`src/rtl/riscv_pkg.sv`:
```
// Shared types and constants for the RV32 pipeline.
// Fetch-side entries and defaults used by IF and IF/ID.
package riscv_pkg;

  localparam int XLEN = 32;
  localparam logic [XLEN-1:0] RESET_PC = 32'h0000_0000;
  localparam logic [31:0] NOP_INSTR = 32'h0000_0013;

  typedef struct packed {
    logic [XLEN-1:0] pc;
    logic [31:0]     instr;
  } fetch_entry_t;

endpackage

```
`src/rtl/fetch_unit_if.sv`:
```
// Instruction-memory request/response channel.
// Fetch side is the master; memory is the slave.
interface fetch_unit_if #(
  parameter int XLEN = 32
) ();

  logic            imem_req_valid;
  logic            imem_req_ready;
  logic [XLEN-1:0] imem_req_addr;
  logic            imem_rsp_valid;
  logic [31:0]     imem_rsp_data;

  modport master (
    output imem_req_valid,
    output imem_req_addr,
    input  imem_req_ready,
    input  imem_rsp_valid,
    input  imem_rsp_data
  );

  modport slave (
    input  imem_req_valid,
    input  imem_req_addr,
    output imem_req_ready,
    output imem_rsp_valid,
    output imem_rsp_data
  );

endinterface

```
`src/rtl/fetch_fifo.sv`:
```
// Generic synchronous FIFO with flush and count.
// Push and pop may coincide; a full FIFO accepts a push if it also pops.
module fetch_fifo #(
  parameter int  DEPTH = 4,
  parameter type T     = logic [31:0]
) (
  input  logic                       clk,
  input  logic                       rst_n,
  input  logic                       flush_i,
  input  logic                       push_i,
  input  T                           data_i,
  input  logic                       pop_i,
  output T                           data_o,
  output logic                       empty_o,
  output logic [$clog2(DEPTH+1)-1:0] count_o
);

  localparam int CW = $clog2(DEPTH + 1);
  localparam int PW = (DEPTH > 1) ? $clog2(DEPTH) : 1;

  T              mem_q [DEPTH];
  logic [PW-1:0] rd_q, rd_d;
  logic [PW-1:0] wr_q, wr_d;
  logic [CW-1:0] cnt_q, cnt_d;
  logic          do_push, do_pop;

  function automatic logic [PW-1:0] inc(input logic [PW-1:0] p);
    return (p == PW'(DEPTH - 1)) ? '0 : p + 1'b1;
  endfunction

  assign do_pop  = pop_i & (cnt_q != '0);
  assign do_push = push_i & ((cnt_q != CW'(DEPTH)) | do_pop);

  always_comb begin
    rd_d  = rd_q;
    wr_d  = wr_q;
    cnt_d = cnt_q;
    if (flush_i) begin
      rd_d  = '0;
      wr_d  = '0;
      cnt_d = '0;
    end else begin
      if (do_pop)  rd_d = inc(rd_q);
      if (do_push) wr_d = inc(wr_q);
      cnt_d = cnt_q + CW'(do_push) - CW'(do_pop);
    end
  end

  always_ff @(posedge clk) begin
    if (!rst_n) begin
      rd_q  <= '0;
      wr_q  <= '0;
      cnt_q <= '0;
    end else begin
      rd_q  <= rd_d;
      wr_q  <= wr_d;
      cnt_q <= cnt_d;
    end
  end

  always_ff @(posedge clk) begin
    if (do_push && !flush_i) mem_q[wr_q] <= data_i;
  end

  assign data_o  = mem_q[rd_q];
  assign empty_o = (cnt_q == '0);
  assign count_o = cnt_q;

endmodule

```
`src/rtl/fetch_unit.sv`:
```
// IF stage: owns the PC, issues credit-limited fetches,
// drops wrong-path responses and presents {pc, instr} to decode.
module fetch_unit import riscv_pkg::*; #(
  parameter int              XLEN     = riscv_pkg::XLEN,
  parameter logic [XLEN-1:0] RESET_PC = riscv_pkg::RESET_PC,
  parameter int              DEPTH    = 4
) (
  input  logic            clk,
  input  logic            rst_n,
  fetch_unit_if.master    imem,
  input  logic            stall_if,
  input  logic            redirect_valid,
  input  logic [XLEN-1:0] redirect_pc,
  output logic            if_valid,
  output logic [XLEN-1:0] if_pc,
  output logic [31:0]     if_instr
);

  localparam int PW  = (DEPTH > 1) ? $clog2(DEPTH) : 1;
  localparam int CW  = $clog2(DEPTH + 1);
  localparam int CW1 = CW + 1;

  typedef struct packed {
    logic [XLEN-1:0] pc;
    logic [31:0]     instr;
  } entry_t;

  logic [XLEN-1:0]  pc_q, pc_d;
  logic [XLEN-1:0]  trk_pc_q [DEPTH];
  logic [DEPTH-1:0] trk_live_q, trk_live_d;
  logic [PW-1:0]    trk_hd_q, trk_hd_d;
  logic [PW-1:0]    trk_tl_q, trk_tl_d;
  logic [CW-1:0]    trk_cnt_q, trk_cnt_d;

  logic [CW-1:0]    buf_cnt;
  logic [CW1-1:0]   used;
  logic             buf_empty;
  entry_t           buf_head, buf_in;
  logic             accept, rsp_pop, rsp_live;
  logic             buf_push, buf_pop;

  function automatic logic [PW-1:0] inc(input logic [PW-1:0] p);
    return (p == PW'(DEPTH - 1)) ? '0 : p + 1'b1;
  endfunction

  // Credits cover both requests in flight and buffered words,
  // so responses never need backpressure.
  assign used = CW1'(trk_cnt_q) + CW1'(buf_cnt);
  assign imem.imem_req_valid = (used < CW1'(DEPTH)) & ~redirect_valid;
  assign imem.imem_req_addr  = pc_q;

  assign accept   = imem.imem_req_valid & imem.imem_req_ready;
  assign rsp_pop  = imem.imem_rsp_valid & (trk_cnt_q != '0);
  assign rsp_live = trk_live_q[trk_hd_q] & ~redirect_valid;
  assign buf_push = rsp_pop & rsp_live;
  assign buf_pop  = ~buf_empty & ~stall_if;
  assign buf_in   = '{pc: trk_pc_q[trk_hd_q], instr: imem.imem_rsp_data};

  always_comb begin
    pc_d       = pc_q;
    trk_live_d = trk_live_q;
    trk_hd_d   = trk_hd_q;
    trk_tl_d   = trk_tl_q;
    if (rsp_pop) trk_hd_d = inc(trk_hd_q);
    if (accept) begin
      trk_live_d[trk_tl_q] = 1'b1;
      trk_tl_d             = inc(trk_tl_q);
      pc_d                 = pc_q + XLEN'(4);
    end
    trk_cnt_d = trk_cnt_q + CW'(accept) - CW'(rsp_pop);
    if (redirect_valid) begin
      pc_d       = {redirect_pc[XLEN-1:2], 2'b00};
      trk_live_d = '0;
    end
  end

  always_ff @(posedge clk) begin
    if (!rst_n) begin
      pc_q       <= RESET_PC;
      trk_live_q <= '0;
      trk_hd_q   <= '0;
      trk_tl_q   <= '0;
      trk_cnt_q  <= '0;
    end else begin
      pc_q       <= pc_d;
      trk_live_q <= trk_live_d;
      trk_hd_q   <= trk_hd_d;
      trk_tl_q   <= trk_tl_d;
      trk_cnt_q  <= trk_cnt_d;
    end
  end

  always_ff @(posedge clk) begin
    if (accept) trk_pc_q[trk_tl_q] <= pc_q;
  end

  fetch_fifo #(
    .DEPTH (DEPTH),
    .T     (entry_t)
  ) u_buf (
    .clk     (clk),
    .rst_n   (rst_n),
    .flush_i (redirect_valid),
    .push_i  (buf_push),
    .data_i  (buf_in),
    .pop_i   (buf_pop),
    .data_o  (buf_head),
    .empty_o (buf_empty),
    .count_o (buf_cnt)
  );

  assign if_valid = ~buf_empty;
  assign if_pc    = if_valid ? buf_head.pc : '0;
  assign if_instr = if_valid ? buf_head.instr : NOP_INSTR;

  // Pre-reset requests may still drain shortly after reset.
  logic [3:0] rst_age_q;

  always_ff @(posedge clk) begin
    if (!rst_n) rst_age_q <= '0;
    else if (rst_age_q != '1) rst_age_q <= rst_age_q + 1'b1;
  end

  always_ff @(posedge clk) begin
    if (rst_n && rst_age_q == '1)
      assert (!(imem.imem_rsp_valid && trk_cnt_q == '0));
  end

endmodule

```
`src/flat_wrapper.sv`:
```
// flat-port wrapper written by rule: the top's interface ports become plain ports
module fetch_unit_flat import riscv_pkg::*;
#(
  parameter int              XLEN     = riscv_pkg::XLEN,
  parameter logic [XLEN-1:0] RESET_PC = riscv_pkg::RESET_PC,
  parameter int              DEPTH    = 4
)
  (clk, rst_n, stall_if, redirect_valid, redirect_pc, if_valid, if_pc, if_instr, imem_imem_req_valid, imem_imem_req_addr, imem_imem_req_ready, imem_imem_rsp_valid, imem_imem_rsp_data);
  fetch_unit_if #(.XLEN(XLEN)) imem_i ();
  input  logic clk;
  input  logic rst_n;
  input  logic stall_if;
  input  logic redirect_valid;
  input  logic [XLEN-1:0] redirect_pc;
  output logic if_valid;
  output logic [XLEN-1:0] if_pc;
  output logic [31:0] if_instr;
  output wire logic [$bits(imem_i.imem_req_valid)-1:0] imem_imem_req_valid;
  output wire logic [$bits(imem_i.imem_req_addr)-1:0] imem_imem_req_addr;
  input wire logic [$bits(imem_i.imem_req_ready)-1:0] imem_imem_req_ready;
  input wire logic [$bits(imem_i.imem_rsp_valid)-1:0] imem_imem_rsp_valid;
  input wire logic [$bits(imem_i.imem_rsp_data)-1:0] imem_imem_rsp_data;
  assign imem_imem_req_valid = imem_i.imem_req_valid;
  assign imem_imem_req_addr = imem_i.imem_req_addr;
  assign imem_i.imem_req_ready = imem_imem_req_ready;
  assign imem_i.imem_rsp_valid = imem_imem_rsp_valid;
  assign imem_i.imem_rsp_data = imem_imem_rsp_data;
  fetch_unit #(.XLEN(XLEN), .RESET_PC(RESET_PC), .DEPTH(DEPTH)) u_core (.clk(clk), .rst_n(rst_n), .imem(imem_i), .stall_if(stall_if), .redirect_valid(redirect_valid), .redirect_pc(redirect_pc), .if_valid(if_valid), .if_pc(if_pc), .if_instr(if_instr));
endmodule
```
`config.mk`:
```
export PLATFORM = ihp-sg13g2
export DESIGN_NAME = fetch_unit_flat
export DESIGN_NICKNAME = d
export VERILOG_FILES = /design/src/rtl/riscv_pkg.sv /design/src/rtl/fetch_unit_if.sv /design/src/rtl/fetch_fifo.sv /design/src/rtl/fetch_unit.sv /design/src/flat_wrapper.sv
export SDC_FILE = /design/constraint.sdc
export NUM_CORES = 1
export LEC_CHECK = 0
export BUFFER_PORTS_ARGS = -buffer_cell sg13g2_buf_2
export CAP_MARGIN = 25
export CORE_MARGIN = 20
export CORE_UTILIZATION = 35
export DETAILED_ROUTE_END_ITERATION = 8
export GPL_TIMING_DRIVEN = 0
export MAX_ROUTING_LAYER = Metal4
export PLACE_DENSITY = 0.59
export SLEW_MARGIN = 20
export SYNTH_ARGS = -nofsm -noshare
export SYNTH_HDL_FRONTEND = slang
export SYNTH_HIERARCHICAL = 1
export SYNTH_SLANG_ARGS = --single-unit
```
`constraint.sdc`:
```
create_clock -name clk -period 4 [get_ports clk]
set_clock_uncertainty 0.05 [all_clocks]
set_input_delay 0.2 -clock clk [delete_from_list [all_inputs] [get_ports clk]]
set_output_delay 0.2 -clock clk [all_outputs]
set_load 0.02 [all_outputs]
```
==> results of run 1 <==
==> routing by layer <==
layer   vias to the layer above  track usage
Metal1                     6612            -
Metal2                     5660        0.174
Metal3                      146        0.121
Metal4                        0     0.000507
Metal5                        -            -
==> logic make-up after synthesis <==
kind of cell,share of synthesized area
buf+inv,0.0589
simple gates,0.0621
compound gates,0.0231
other cells,0.000587
mux,0.284
xor+xnor,0.00548
flops,0.565
==> cell usage after synthesis, types with 12 or more instances <==
master	count
dfrbpq_1	428
buf_1	57
buf_4	17
o21ai_1	26
mux4_1	95
buf_16	12
nand3_1	23
buf_8	29
nor3_1	14
buf_2	23
a21oi_1	33
nand2_1	19
inv_1	16
nor2_1	30
nor2b_1	71
mux2_1	382
a22oi_1	17
==> critical path, cell delays in order (launching register included) <==
cell and delay, ns:
dfrbpq_1 0.22, buf_2 0.14, nor3_1 0.18, buf_1 0.18, buf_1 0.19, buf_1 0.32, nor2_1 0.11, buf_4 0.11
nor2_1 0.08, a21o_1 0.13, buf_4 0.10, or4_1 0.10, buf_8 0.09, buf_1 0.43, buf_16 0.20, buf_1 0.31
mux2_1 0.24
==> power groups by stage <==
stage / sequential (µW) / combinational (µW) / clock, µW
after floorplan: 6200 / 382 / 0
after global routing: 6190 / 601 / 3850
after global placement: 6210 / 519 / 0
after detailed placement: 6220 / 542 / 0
final: 6170 / 546 / 3640
after CTS: 6170 / 547 / 3690
==> registers in the layout, indices dropped and copies added (netlist names), 3 cells and up, named ones only <==
name,flops
u_core/imem.imem_req_addr,30
u_core/trk_cnt_q,3
u_core/trk_live_q,4
u_core/trk_pc_q,120
u_core/u_buf/count_o,3
u_core/u_buf/mem_q,256
==> how the worst max path moves through the flow <==
stage / start / endpoint / slack [ns] / depth (start not counted)
floorplan: u_core/u_buf/count_o[0] / u_core/u_buf/mem_q[0][34] / 2.32 / 13
global placement: u_core/u_buf/count_o[0] / u_core/u_buf/mem_q[1][48] / 1.63 / 13
detailed placement: u_core/u_buf/count_o[0] / u_core/u_buf/mem_q[1][38] / 0.57 / 16
CTS: u_core/u_buf/count_o[0] / u_core/u_buf/mem_q[1][38] / 0.55 / 16
global route: u_core/u_buf/count_o[0] / u_core/u_buf/mem_q[1][41] / 0.34 / 16
finish: u_core/u_buf/count_o[0] / u_core/u_buf/mem_q[0][46] / 0.71 / 16
==> stage by stage <==
stage	cells	setup slack, ns	utilization
2_1_floorplan	1832	2.32	-
3_3_place_gp	1995	1.63	0.400
3_5_place_dp	2090	0.570	0.406
4_1_cts	2158	0.547	0.435
5_1_grt	2158	0.341	0.435
6_report	2158	0.707	0.435
==> timing repair <==
item                                   4_1_cts  5_1_grt
endpoints found under the hold margin        2        0
setup buffers                                0        0
hold buffers                                 2        0
==> layout make-up <==
cell class	instances	area, µm²	share of cell area
buffer	138	2100	0.0462
clock buffer	65	2950	0.0649
clock inverter	1	10.9	0.000240
inverter	16	87.1	0.00192
multi-input combinational	812	13900	0.306
sequential	428	21000	0.462
tie	438	3180	0.0700
timing repair buffer	260	2200	0.0485
==> impl_metrics.xml, run 1 <==
<?xml version="1.0" encoding="UTF-8"?>
<metrics>
  <group name="logic_synthesis">
    <metric name="synthTopCellsByArea" unit="">dfrbpq_1 (57%), mux2_1 (19%), mux4_1 (9.8%), buf_8 (1.8%), nor2b_1 (1.7%)</metric>
    <metric name="synth_largest_type_area_fraction" unit="">0.565</metric>
    <metric name="synth_area_leader_cell" unit="">dfrbpq_1</metric>
    <metric name="synth-seq-cells" unit="">428</metric>
    <metric name="post_synth_num_cell_types" unit="">40</metric>
    <metric name="synth_sequential_area_ratio" unit="">0.565</metric>
    <metric name="syn-mean-instance-area" unit="µm²">26.5</metric>
    <metric name="netlist_area" unit="µm²">37100</metric>
    <metric name="syn_inst" unit="">1397</metric>
    <metric name="yosys_warnings" unit="">5</metric>
    <metric name="synthFlopType" unit="">dfrbpq_1</metric>
  </group>
  <group name="route">
    <metric name="first_iter_violations" unit="">474</metric>
    <metric name="drc" unit="">0</metric>
    <metric name="maxUsedRoutingLayer" unit="">Metal4</metric>
    <metric name="wl_metal2" unit="µm">39600</metric>
    <metric name="via_count" unit="">12400</metric>
    <metric name="drtAntennaViolNets" unit="">0</metric>
    <metric name="detailedRoute.firstPassIterationCount" unit="">4</metric>
    <metric name="avgRoutedWirePerCell" unit="µm">34.6</metric>
    <metric name="post_drt_via_cell_ratio" unit="">5.75</metric>
    <metric name="wl" unit="µm">74600</metric>
    <metric name="metal3RoutedLength" unit="µm">34000</metric>
    <metric name="wl_metal4" unit="µm">977</metric>
  </group>
  <group name="global_route">
    <metric name="grt_start_max_net_pins" unit="">9</metric>
    <metric name="first_global_vias" unit="">14000</metric>
    <metric name="globalRouteOverflowTotal" unit="">0</metric>
    <metric name="grt_first_pass_wirelength" unit="µm">110000</metric>
    <metric name="track_usage" unit="">0.100</metric>
    <metric name="antenna_found_initial" unit="">0</metric>
  </group>
  <group name="floorplanning">
    <metric name="design.die.area" unit="µm²">134000</metric>
    <metric name="die_w" unit="µm">366</metric>
    <metric name="core_area" unit="µm²">104000</metric>
    <metric name="number_of_placement_rows" unit="">85</metric>
    <metric name="chipHeight" unit="µm">366</metric>
    <metric name="n_tap_cell" unit="">0</metric>
    <metric name="floorplan.io_pins" unit="">168</metric>
    <metric name="initial_core_util" unit="">0.355</metric>
  </group>
  <group name="clocking">
    <metric name="tritoncts" unit="">built</metric>
    <metric name="cts-root-to-sink-buffers" unit="">3</metric>
    <metric name="htree_levels" unit="">3</metric>
    <metric name="cts_root_buffer" unit="">buf_16</metric>
    <metric name="cts-resized-gates" unit="">0</metric>
    <metric name="numCtsBuffers" unit="">63</metric>
    <metric name="clock_sinks" unit="">428</metric>
    <metric name="clkLatencyLatePin" unit="ns">0.29</metric>
    <metric name="cts.clk_slew.worst_paths" unit="ns">0.03</metric>
  </group>
  <group name="worst_hold_path">
    <metric name="hold_path_cell_cnt" unit="">3</metric>
    <metric name="hold_end" unit="">u_core/imem.imem_req_addr[16]</metric>
    <metric name="worstHoldPathType" unit="">in2reg</metric>
    <metric name="hp-start" unit="">redirect_pc[16]</metric>
  </group>
  <group name="timing">
    <metric name="timing.final.crit_period" unit="ns">3.29</metric>
    <metric name="timing.fmax" unit="GHz">0.304</metric>
    <metric name="max_fanout_violation_count" unit="">0</metric>
    <metric name="worst_slew_pin_slew" unit="ns">0.609</metric>
    <metric name="setup-tns-final" unit="ns">0</metric>
    <metric name="timing.final.setup_violations" unit="">0</metric>
    <metric name="hold_viol" unit="">0</metric>
    <metric name="period_share" unit="">0.823</metric>
    <metric name="slew_violations" unit="">0</metric>
    <metric name="hold-worst-slack" unit="ns">0.0588</metric>
    <metric name="rsz_0062_raised_after_global_routing" unit="">false</metric>
    <metric name="timing.slew.headroom" unit="">0.757</metric>
  </group>
  <group name="worst_setup_path">
    <metric name="critical_path_arrival" unit="ns">3.42</metric>
    <metric name="ff2ff_path_depth" unit="">16</metric>
    <metric name="critical_path_class" unit="">reg2reg</metric>
    <metric name="worstPathRequired" unit="ns">4.12</metric>
    <metric name="r2r_end" unit="">u_core/u_buf/mem_q[0][46]</metric>
    <metric name="critPathLaunchType" unit="">flop</metric>
    <metric name="critPathCaptureType" unit="">flop</metric>
    <metric name="flop_to_flop_setup_slack" unit="ns">0.71</metric>
    <metric name="worstPathMaxFanout" unit="">8</metric>
    <metric name="worstReg2RegStart" unit="">u_core/u_buf/count_o[0]</metric>
  </group>
  <group name="cells_and_area">
    <metric name="num-nets-final" unit="">2227</metric>
    <metric name="insertedDiodeCount" unit="">0</metric>
    <metric name="areaGrowthSynthToFinish" unit="%">22.4</metric>
    <metric name="layout.cells.most_common_list" unit="">dfrbpq_1 (428), tiehi (428), mux2_1 (382)</metric>
    <metric name="finish.instance_area" unit="µm²">45400</metric>
    <metric name="final_layout_size_suffix_gt1_frac" unit="">0.151</metric>
    <metric name="nFillCells" unit="">5934</metric>
  </group>
  <group name="pwr">
    <metric name="sw_frac_of_total" unit="">0.156</metric>
    <metric name="power.clock.fraction" unit="">0.352</metric>
    <metric name="p_leak" unit="µW">4.00</metric>
    <metric name="power_per_cell_area" unit="nW/µm²">228</metric>
    <metric name="net-switching-power" unit="µW">1610</metric>
    <metric name="power.sequential.fraction" unit="">0.596</metric>
    <metric name="max-vdd-ir-drop" unit="µV">3820</metric>
    <metric name="cell_internal_pwr" unit="µW">8740</metric>
    <metric name="overall_power_consumption" unit="µW">10400</metric>
    <metric name="power.share.combinational" unit="">0.053</metric>
  </group>
  <group name="placed_design">
    <metric name="detailed_place_hpwl" unit="µm">58200</metric>
    <metric name="placed_cell_areas" unit="µm²">42400</metric>
    <metric name="place.gp.congestion" unit="">0.627</metric>
    <metric name="placement.io_buffers" unit="">163</metric>
  </group>
  <group name="flow_run">
    <metric name="max_cap_viol_count" unit="">0</metric>
  </group>
  <group name="outcome">
    <metric name="outcome" unit="">completed</metric>
  </group>
</metrics>
No activity file was read; power rests on OpenSTA's default activity.
==> inputs of run 2 (changes only) <==
PLACE_DENSITY = 0.61   (was 0.59)
clock period = 2.8 ns   (was 4 ns; I/O delays follow)
==> run 2 against run 1 <==
Cell count up 2.2%. Sequential share of layout area down 0.83 points. Critical path type unchanged. Power up 43%. Global-route usage rose by 0.087 points. Via count up 3.4%. Design area is 1.8% higher. Fmax increased by 31%. Largest cell class unchanged. Core utilization is 0.80 points higher.
==> impl_metrics.xml, run 2 (synthesis results as in run 1) <==
<?xml version="1.0" encoding="UTF-8"?>
<metrics>
  <group name="outcome">
    <metric name="outcome" unit="">completed</metric>
  </group>
  <group name="cells_and_area">
    <metric name="layout.cells.most_common_list" unit="">dfrbpq_1 (428), tiehi (428), mux2_1 (382)</metric>
    <metric name="num-nets-final" unit="">2274</metric>
    <metric name="insertedDiodeCount" unit="">0</metric>
    <metric name="instances_no_fill" unit="">2205</metric>
    <metric name="finish.instance_area" unit="µm²">46200</metric>
    <metric name="max_ffs_per_register" unit="">256</metric>
    <metric name="areaGrowthSynthToFinish" unit="%">24.7</metric>
    <metric name="final_layout_size_suffix_gt1_frac" unit="">0.157</metric>
    <metric name="regMostFlops" unit="">u_core/u_buf/mem_q</metric>
  </group>
  <group name="global_route">
    <metric name="track_usage" unit="">0.101</metric>
    <metric name="grt_start_max_net_pins" unit="">9</metric>
    <metric name="grt_util_metal4" unit="">0.00120</metric>
    <metric name="grt_util_metal2" unit="">0.177</metric>
    <metric name="first_global_vias" unit="">14200</metric>
    <metric name="antenna_found_initial" unit="">0</metric>
    <metric name="grt_first_pass_wirelength" unit="µm">111000</metric>
    <metric name="grt_busiest_layer" unit="">Metal2</metric>
    <metric name="globalRouteOverflowTotal" unit="">0</metric>
    <metric name="groute.layer.metal3.usage" unit="">0.120</metric>
  </group>
  <group name="clocking">
    <metric name="cts-root-to-sink-buffers" unit="">3</metric>
    <metric name="htree_levels" unit="">3</metric>
    <metric name="clkLatencyLatePin" unit="ns">0.29</metric>
    <metric name="clock_sinks" unit="">428</metric>
    <metric name="numCtsBuffers" unit="">63</metric>
    <metric name="tritoncts" unit="">built</metric>
    <metric name="cts_setup_buffers" unit="">0</metric>
    <metric name="cts_root_buffer" unit="">buf_16</metric>
    <metric name="cts.clk_slew.worst_paths" unit="ns">0.03</metric>
  </group>
  <group name="route">
    <metric name="via_count" unit="">12800</metric>
    <metric name="wl" unit="µm">75500</metric>
    <metric name="drc" unit="">0</metric>
    <metric name="first_iter_violations" unit="">595</metric>
    <metric name="post_drt_via_cell_ratio" unit="">5.82</metric>
    <metric name="detailedRoute.firstPassIterationCount" unit="">4</metric>
    <metric name="avgRoutedWirePerCell" unit="µm">34.2</metric>
    <metric name="drtAntennaViolNets" unit="">0</metric>
  </group>
  <group name="timing">
    <metric name="timing.fmax" unit="GHz">0.397</metric>
    <metric name="max_fanout_violation_count" unit="">0</metric>
    <metric name="hold-worst-slack" unit="ns">0.0564</metric>
    <metric name="hold_viol" unit="">0</metric>
    <metric name="timing.slew.headroom" unit="">0.802</metric>
    <metric name="timing.final.setup_violations" unit="">0</metric>
    <metric name="slew_violations" unit="">0</metric>
    <metric name="final.setup.worst_slack" unit="ns">0.283</metric>
    <metric name="worst_slew_pin_slew" unit="ns">0.497</metric>
    <metric name="rsz_0062_raised_after_global_routing" unit="">false</metric>
    <metric name="period_share" unit="">0.899</metric>
    <metric name="timing.final.crit_period" unit="ns">2.52</metric>
  </group>
  <group name="pwr">
    <metric name="power_per_cell_area" unit="nW/µm²">321</metric>
    <metric name="p_leak" unit="µW">3.97</metric>
    <metric name="power.share.combinational" unit="">0.056</metric>
    <metric name="max-vdd-ir-drop" unit="µV">4260</metric>
    <metric name="net-switching-power" unit="µW">2290</metric>
    <metric name="power.sequential.fraction" unit="">0.595</metric>
    <metric name="overall_power_consumption" unit="µW">14800</metric>
    <metric name="sw_frac_of_total" unit="">0.154</metric>
    <metric name="power.clock.fraction" unit="">0.349</metric>
    <metric name="cell_internal_pwr" unit="µW">12500</metric>
  </group>
  <group name="placed_design">
    <metric name="placement.io_buffers" unit="">163</metric>
    <metric name="detailedPlace.worstSlack" unit="ns">-0.616</metric>
    <metric name="place.gp.congestion" unit="">0.622</metric>
    <metric name="detailed_place_hpwl" unit="µm">58600</metric>
    <metric name="place_inst" unit="">2090</metric>
    <metric name="placed_cell_areas" unit="µm²">42400</metric>
  </group>
  <group name="worst_setup_path">
    <metric name="worstReg2RegStart" unit="">u_core/u_buf/count_o[1]</metric>
    <metric name="critical_path_arrival" unit="ns">2.64</metric>
    <metric name="critPathCaptureType" unit="">flop</metric>
    <metric name="worstPathRequired" unit="ns">2.92</metric>
    <metric name="critPathLaunchType" unit="">flop</metric>
    <metric name="critical_path_class" unit="">reg2reg</metric>
    <metric name="worstPathMaxFanout" unit="">8</metric>
    <metric name="timing.critical_path.from" unit="">u_core/u_buf/count_o[1]</metric>
  </group>
  <group name="floorplanning">
    <metric name="design.die.area" unit="µm²">134000</metric>
    <metric name="core_area" unit="µm²">104000</metric>
    <metric name="chipHeight" unit="µm">366</metric>
    <metric name="number_of_placement_rows" unit="">85</metric>
    <metric name="n_tap_cell" unit="">0</metric>
    <metric name="initial_core_util" unit="">0.355</metric>
    <metric name="die_w" unit="µm">366</metric>
    <metric name="floorplan.io_pins" unit="">168</metric>
  </group>
  <group name="worst_hold_path">
    <metric name="worstHoldPathType" unit="">in2reg</metric>
    <metric name="hp-start" unit="">redirect_pc[7]</metric>
  </group>
  <group name="flow_run">
    <metric name="max_cap_viol_count" unit="">0</metric>
  </group>
</metrics>
==> run 2: final timing paths <==
| path | end | slack, ns | cells past startpoint |
|---|---|---|---|
| hold reg to reg | u_core/trk_live_q[3] | 0.25 | 2 |
| setup / recovery | u_core/u_buf/mem_q[2][11] | 0.28 | 15 |
| setup reg to reg | u_core/u_buf/mem_q[2][11] | 0.28 | 15 |
| hold / removal | u_core/imem.imem_req_addr[7] | 0.06 | 3 |
==> run 2: routing by layer <==
layer / share of wire / routed length [µm]
Metal2: 0.53 / 40300
Metal3: 0.45 / 33800
Metal5: 0 / 0
Metal4: 0.019 / 1450
==> run 2: cell type report <==
class	instances	area, µm²
Fill cell	5885	58200
Sequential cell	428	21000
Multi-Input combinational cell	812	13900
Tie cell	438	3180
Timing Repair Buffer	308	3040
Clock buffer	65	2950
Buffer	137	2090
Inverter	16	87.1
Clock inverter	1	10.9
==> run 2: worst max-delay path, stage by stage, from the launching register on <==
cell and delay [ns]:
dfrbpq_1 0.25, buf_4 0.15, nor3_1 0.08, buf_2 0.16, buf_4 0.15, nor2_1 0.08
buf_4 0.12, nor2_1 0.05, a21o_1 0.12, buf_4 0.09, nor4_2 0.11, buf_4 0.15
buf_2 0.22, buf_8 0.14, buf_1 0.26, mux2_1 0.23
==> run 2: through the flow <==
step                 util  TNS, ns
global route        0.443        0
floorplan               -        0
detailed placement  0.406   -74.45
finish              0.443        0
global placement    0.400        0
CTS                 0.443        0
==> run 2: timing repair <==
action | 4_1_cts | 5_1_grt
gates resized for setup | 17 | 7
endpoints found under the setup margin | 202 | 173
endpoints found under the hold margin | 146 | 0
hold buffers | 50 | 0
==> run 2: power groups by stage <==
stage	Clock [µW]	Sequential [µW]	Combinational, µW
after floorplan	0	8860	546
after global placement	0	8880	739
after detailed placement	0	8890	774
after CTS	5240	8820	822
after global routing	5470	8840	902
final	5170	8820	825
==> inputs of run 3 (changes only) <==
PLACE_DENSITY = 0.59   (was 0.61)
clock period = 2.5 ns   (was 2.8 ns; I/O delays follow)
==> run 3 against run 2 <==
Core utilization rose by 0.19 points. Via count fell by 1.9%. Global-route usage about the same. Highest routed layer unchanged.
==> impl_metrics.xml, run 3 (synthesis results as in run 1) <==
<?xml version="1.0" encoding="UTF-8"?>
<metrics>
  <group name="floorplanning">
    <metric name="initial_core_util" unit="">0.355</metric>
    <metric name="n_tap_cell" unit="">0</metric>
    <metric name="floorplan.io_pins" unit="">168</metric>
    <metric name="design.die.area" unit="µm²">134000</metric>
    <metric name="chipHeight" unit="µm">366</metric>
    <metric name="number_of_placement_rows" unit="">85</metric>
    <metric name="die_w" unit="µm">366</metric>
    <metric name="core_area" unit="µm²">104000</metric>
  </group>
  <group name="global_route">
    <metric name="grt_start_max_net_pins" unit="">9</metric>
    <metric name="grt_first_pass_wirelength" unit="µm">111000</metric>
    <metric name="first_global_vias" unit="">14200</metric>
    <metric name="antenna_found_initial" unit="">0</metric>
    <metric name="globalRouteOverflowTotal" unit="">0</metric>
    <metric name="track_usage" unit="">0.101</metric>
  </group>
  <group name="route">
    <metric name="detailedRoute.firstPassIterationCount" unit="">5</metric>
    <metric name="avgRoutedWirePerCell" unit="µm">34.0</metric>
    <metric name="drtAntennaViolNets" unit="">0</metric>
    <metric name="via_count" unit="">12600</metric>
    <metric name="first_iter_violations" unit="">517</metric>
    <metric name="drc" unit="">0</metric>
    <metric name="post_drt_via_cell_ratio" unit="">5.69</metric>
    <metric name="wl" unit="µm">75200</metric>
  </group>
  <group name="worst_setup_path">
    <metric name="r2r_end" unit="">u_core/u_buf/mem_q[2][51]</metric>
    <metric name="crit_top_cell" unit="">buf_2</metric>
    <metric name="flop_to_flop_setup_slack" unit="ns">0.25</metric>
    <metric name="critPathCaptureType" unit="">primary output</metric>
    <metric name="timing.critical_path.slowest_cell_delay" unit="ns">0.39</metric>
    <metric name="critical_path.top_delay_family" unit="">buffers and inverters</metric>
    <metric name="worstReg2RegStart" unit="">u_core/u_buf/count_o[0]</metric>
    <metric name="path_cells" unit="">buf_2 &gt; buf_1 &gt; buf_2 &gt; buf_1 &gt; mux4_1 &gt; nor2b_1 &gt; buf_2</metric>
    <metric name="critical_path_class" unit="">reg2out</metric>
    <metric name="ff2ff_path_depth" unit="">15</metric>
    <metric name="worstPathBufferInverterCount" unit="">5</metric>
    <metric name="critPathLaunchType" unit="">flop</metric>
    <metric name="cp_max_delay_cell" unit="">buf_1</metric>
    <metric name="worstPathMaxFanout" unit="">8</metric>
    <metric name="critical_path_arrival" unit="ns">2.13</metric>
    <metric name="worstPathRequired" unit="ns">2.33</metric>
  </group>
  <group name="timing">
    <metric name="timing.fmax" unit="GHz">0.433</metric>
    <metric name="hold-worst-slack" unit="ns">0.0567</metric>
    <metric name="period_share" unit="">0.923</metric>
    <metric name="worst_slew_pin_slew" unit="ns">0.497</metric>
    <metric name="rsz_0062_raised_after_global_routing" unit="">false</metric>
    <metric name="hold_viol" unit="">0</metric>
    <metric name="timing.final.crit_period" unit="ns">2.31</metric>
    <metric name="timing.final.setup_violations" unit="">0</metric>
    <metric name="max_fanout_violation_count" unit="">0</metric>
    <metric name="timing.slew.headroom" unit="">0.802</metric>
    <metric name="slew_violations" unit="">0</metric>
  </group>
  <group name="placed_design">
    <metric name="detailed_place_hpwl" unit="µm">58200</metric>
    <metric name="place.gp.congestion" unit="">0.627</metric>
    <metric name="placement.io_buffers" unit="">163</metric>
  </group>
  <group name="worst_hold_path">
    <metric name="hold_path_cell_cnt" unit="">3</metric>
    <metric name="worstHoldPathType" unit="">in2reg</metric>
    <metric name="hp-start" unit="">redirect_pc[27]</metric>
    <metric name="hold_end" unit="">u_core/imem.imem_req_addr[27]</metric>
  </group>
  <group name="cells_and_area">
    <metric name="insertedDiodeCount" unit="">0</metric>
    <metric name="layout.cells.most_common_list" unit="">dfrbpq_1 (428), tiehi (428), mux2_1 (382)</metric>
    <metric name="num-nets-final" unit="">2282</metric>
    <metric name="max_ffs_per_register" unit="">256</metric>
    <metric name="areaGrowthSynthToFinish" unit="%">25.2</metric>
    <metric name="final_layout_size_suffix_gt1_frac" unit="">0.162</metric>
    <metric name="regMostFlops" unit="">u_core/u_buf/mem_q</metric>
  </group>
  <group name="clocking">
    <metric name="numCtsBuffers" unit="">63</metric>
    <metric name="cts.clk_slew.worst_paths" unit="ns">0.03</metric>
    <metric name="htree_levels" unit="">3</metric>
    <metric name="clkLatencyLatePin" unit="ns">0.29</metric>
    <metric name="cts-root-to-sink-buffers" unit="">3</metric>
    <metric name="tritoncts" unit="">built</metric>
    <metric name="cts_root_buffer" unit="">buf_16</metric>
    <metric name="clock_sinks" unit="">428</metric>
  </group>
  <group name="outcome">
    <metric name="outcome" unit="">completed</metric>
  </group>
  <group name="pwr">
    <metric name="p_leak" unit="µW">3.96</metric>
    <metric name="overall_power_consumption" unit="µW">16600</metric>
    <metric name="max-vdd-ir-drop" unit="µV">8490</metric>
    <metric name="power_per_cell_area" unit="nW/µm²">358</metric>
  </group>
  <group name="flow_run">
    <metric name="max_cap_viol_count" unit="">0</metric>
  </group>
</metrics>
[run 3: changes by cell type in the layout (fill, tap and decap cells not counted)]
cell,before,now
buf_2,204,209
nor3_2,1,2
buf_1,130,121
buf_8,29,32
nor3_1,14,13
dlygate4sd3_1,50,57
buf_4,20,22
[run 3: per-layer routing]
metal	global-route usage	wire [µm]
Metal5	-	0
Metal2	0.177	40300
Metal3	0.120	34000
Metal4	0.000317	794
[run 3: timing repair]
item | 4_1_cts | 5_1_grt
hold buffers | 57 | 0
hold endpoints to repair | 153 | 0
setup buffers | 0 | 1
endpoints found under the setup margin | 265 | 175
pin swaps | 0 | 1
gates resized for setup | 25 | 18
[run 3: layout make-up]
cell class | count | area (µm²)
fillers | 5866 | 58000
flip-flops and latches | 428 | 21000
multi-input cells | 812 | 13900
repair buffers | 316 | 3220
tie cells | 438 | 3180
clock buffers | 65 | 2950
plain buffers | 137 | 2110
inverters | 16 | 87.1
clock inverters | 1 | 10.9
[run 3: worst max-delay path by stage]
stage	from	endpoint	slack, ns	cells past startpoint
finish	flop	if_pc[2]	0.19	7
global route	flop	if_pc[2]	0.01	7
CTS	u_core/u_buf/count_o[0]	u_core/u_buf/mem_q[2][52]	0.005	15
detailed placement	u_core/u_buf/count_o[0]	u_core/u_buf/mem_q[1][38]	-0.93	16
global placement	u_core/u_buf/count_o[0]	u_core/u_buf/mem_q[1][48]	0.13	13
floorplan	u_core/u_buf/count_o[0]	u_core/u_buf/mem_q[0][34]	0.82	13
[run 3: power by group]
part | switching (µW) | internal (µW)
registers | 120 | 9760
logic | 430 | 499
clock network | 2040 | 3780
[run 3: worst reg2reg max path: cells and delay by family, from the launching register on]
kind,cells,stage delay (ns)
buffers and inverters,9,1.20
multiplexers,1,0.19
AND/OR/NAND/NOR,4,0.32
flip-flops,1,0.24
AO/OA/AOI/OAI,1,0.12
[run 3: stage by stage]
step / std cells / setup TNS [ns] / cell area [µm²] / util / setup slack [ns]
5_1_grt: 2213 / 0 / 46400 / 0.445 / 0.0115
4_1_cts: 2212 / 0 / 46400 / 0.444 / 0.00497
6_report: 2213 / 0 / 46400 / 0.445 / 0.192
3_5_place_dp: 2090 / -151.80 / 42400 / 0.406 / -0.930
2_1_floorplan: 1832 / 0 / 40200 / - / 0.818
3_3_place_gp: 1995 / 0 / 41700 / 0.400 / 0.133
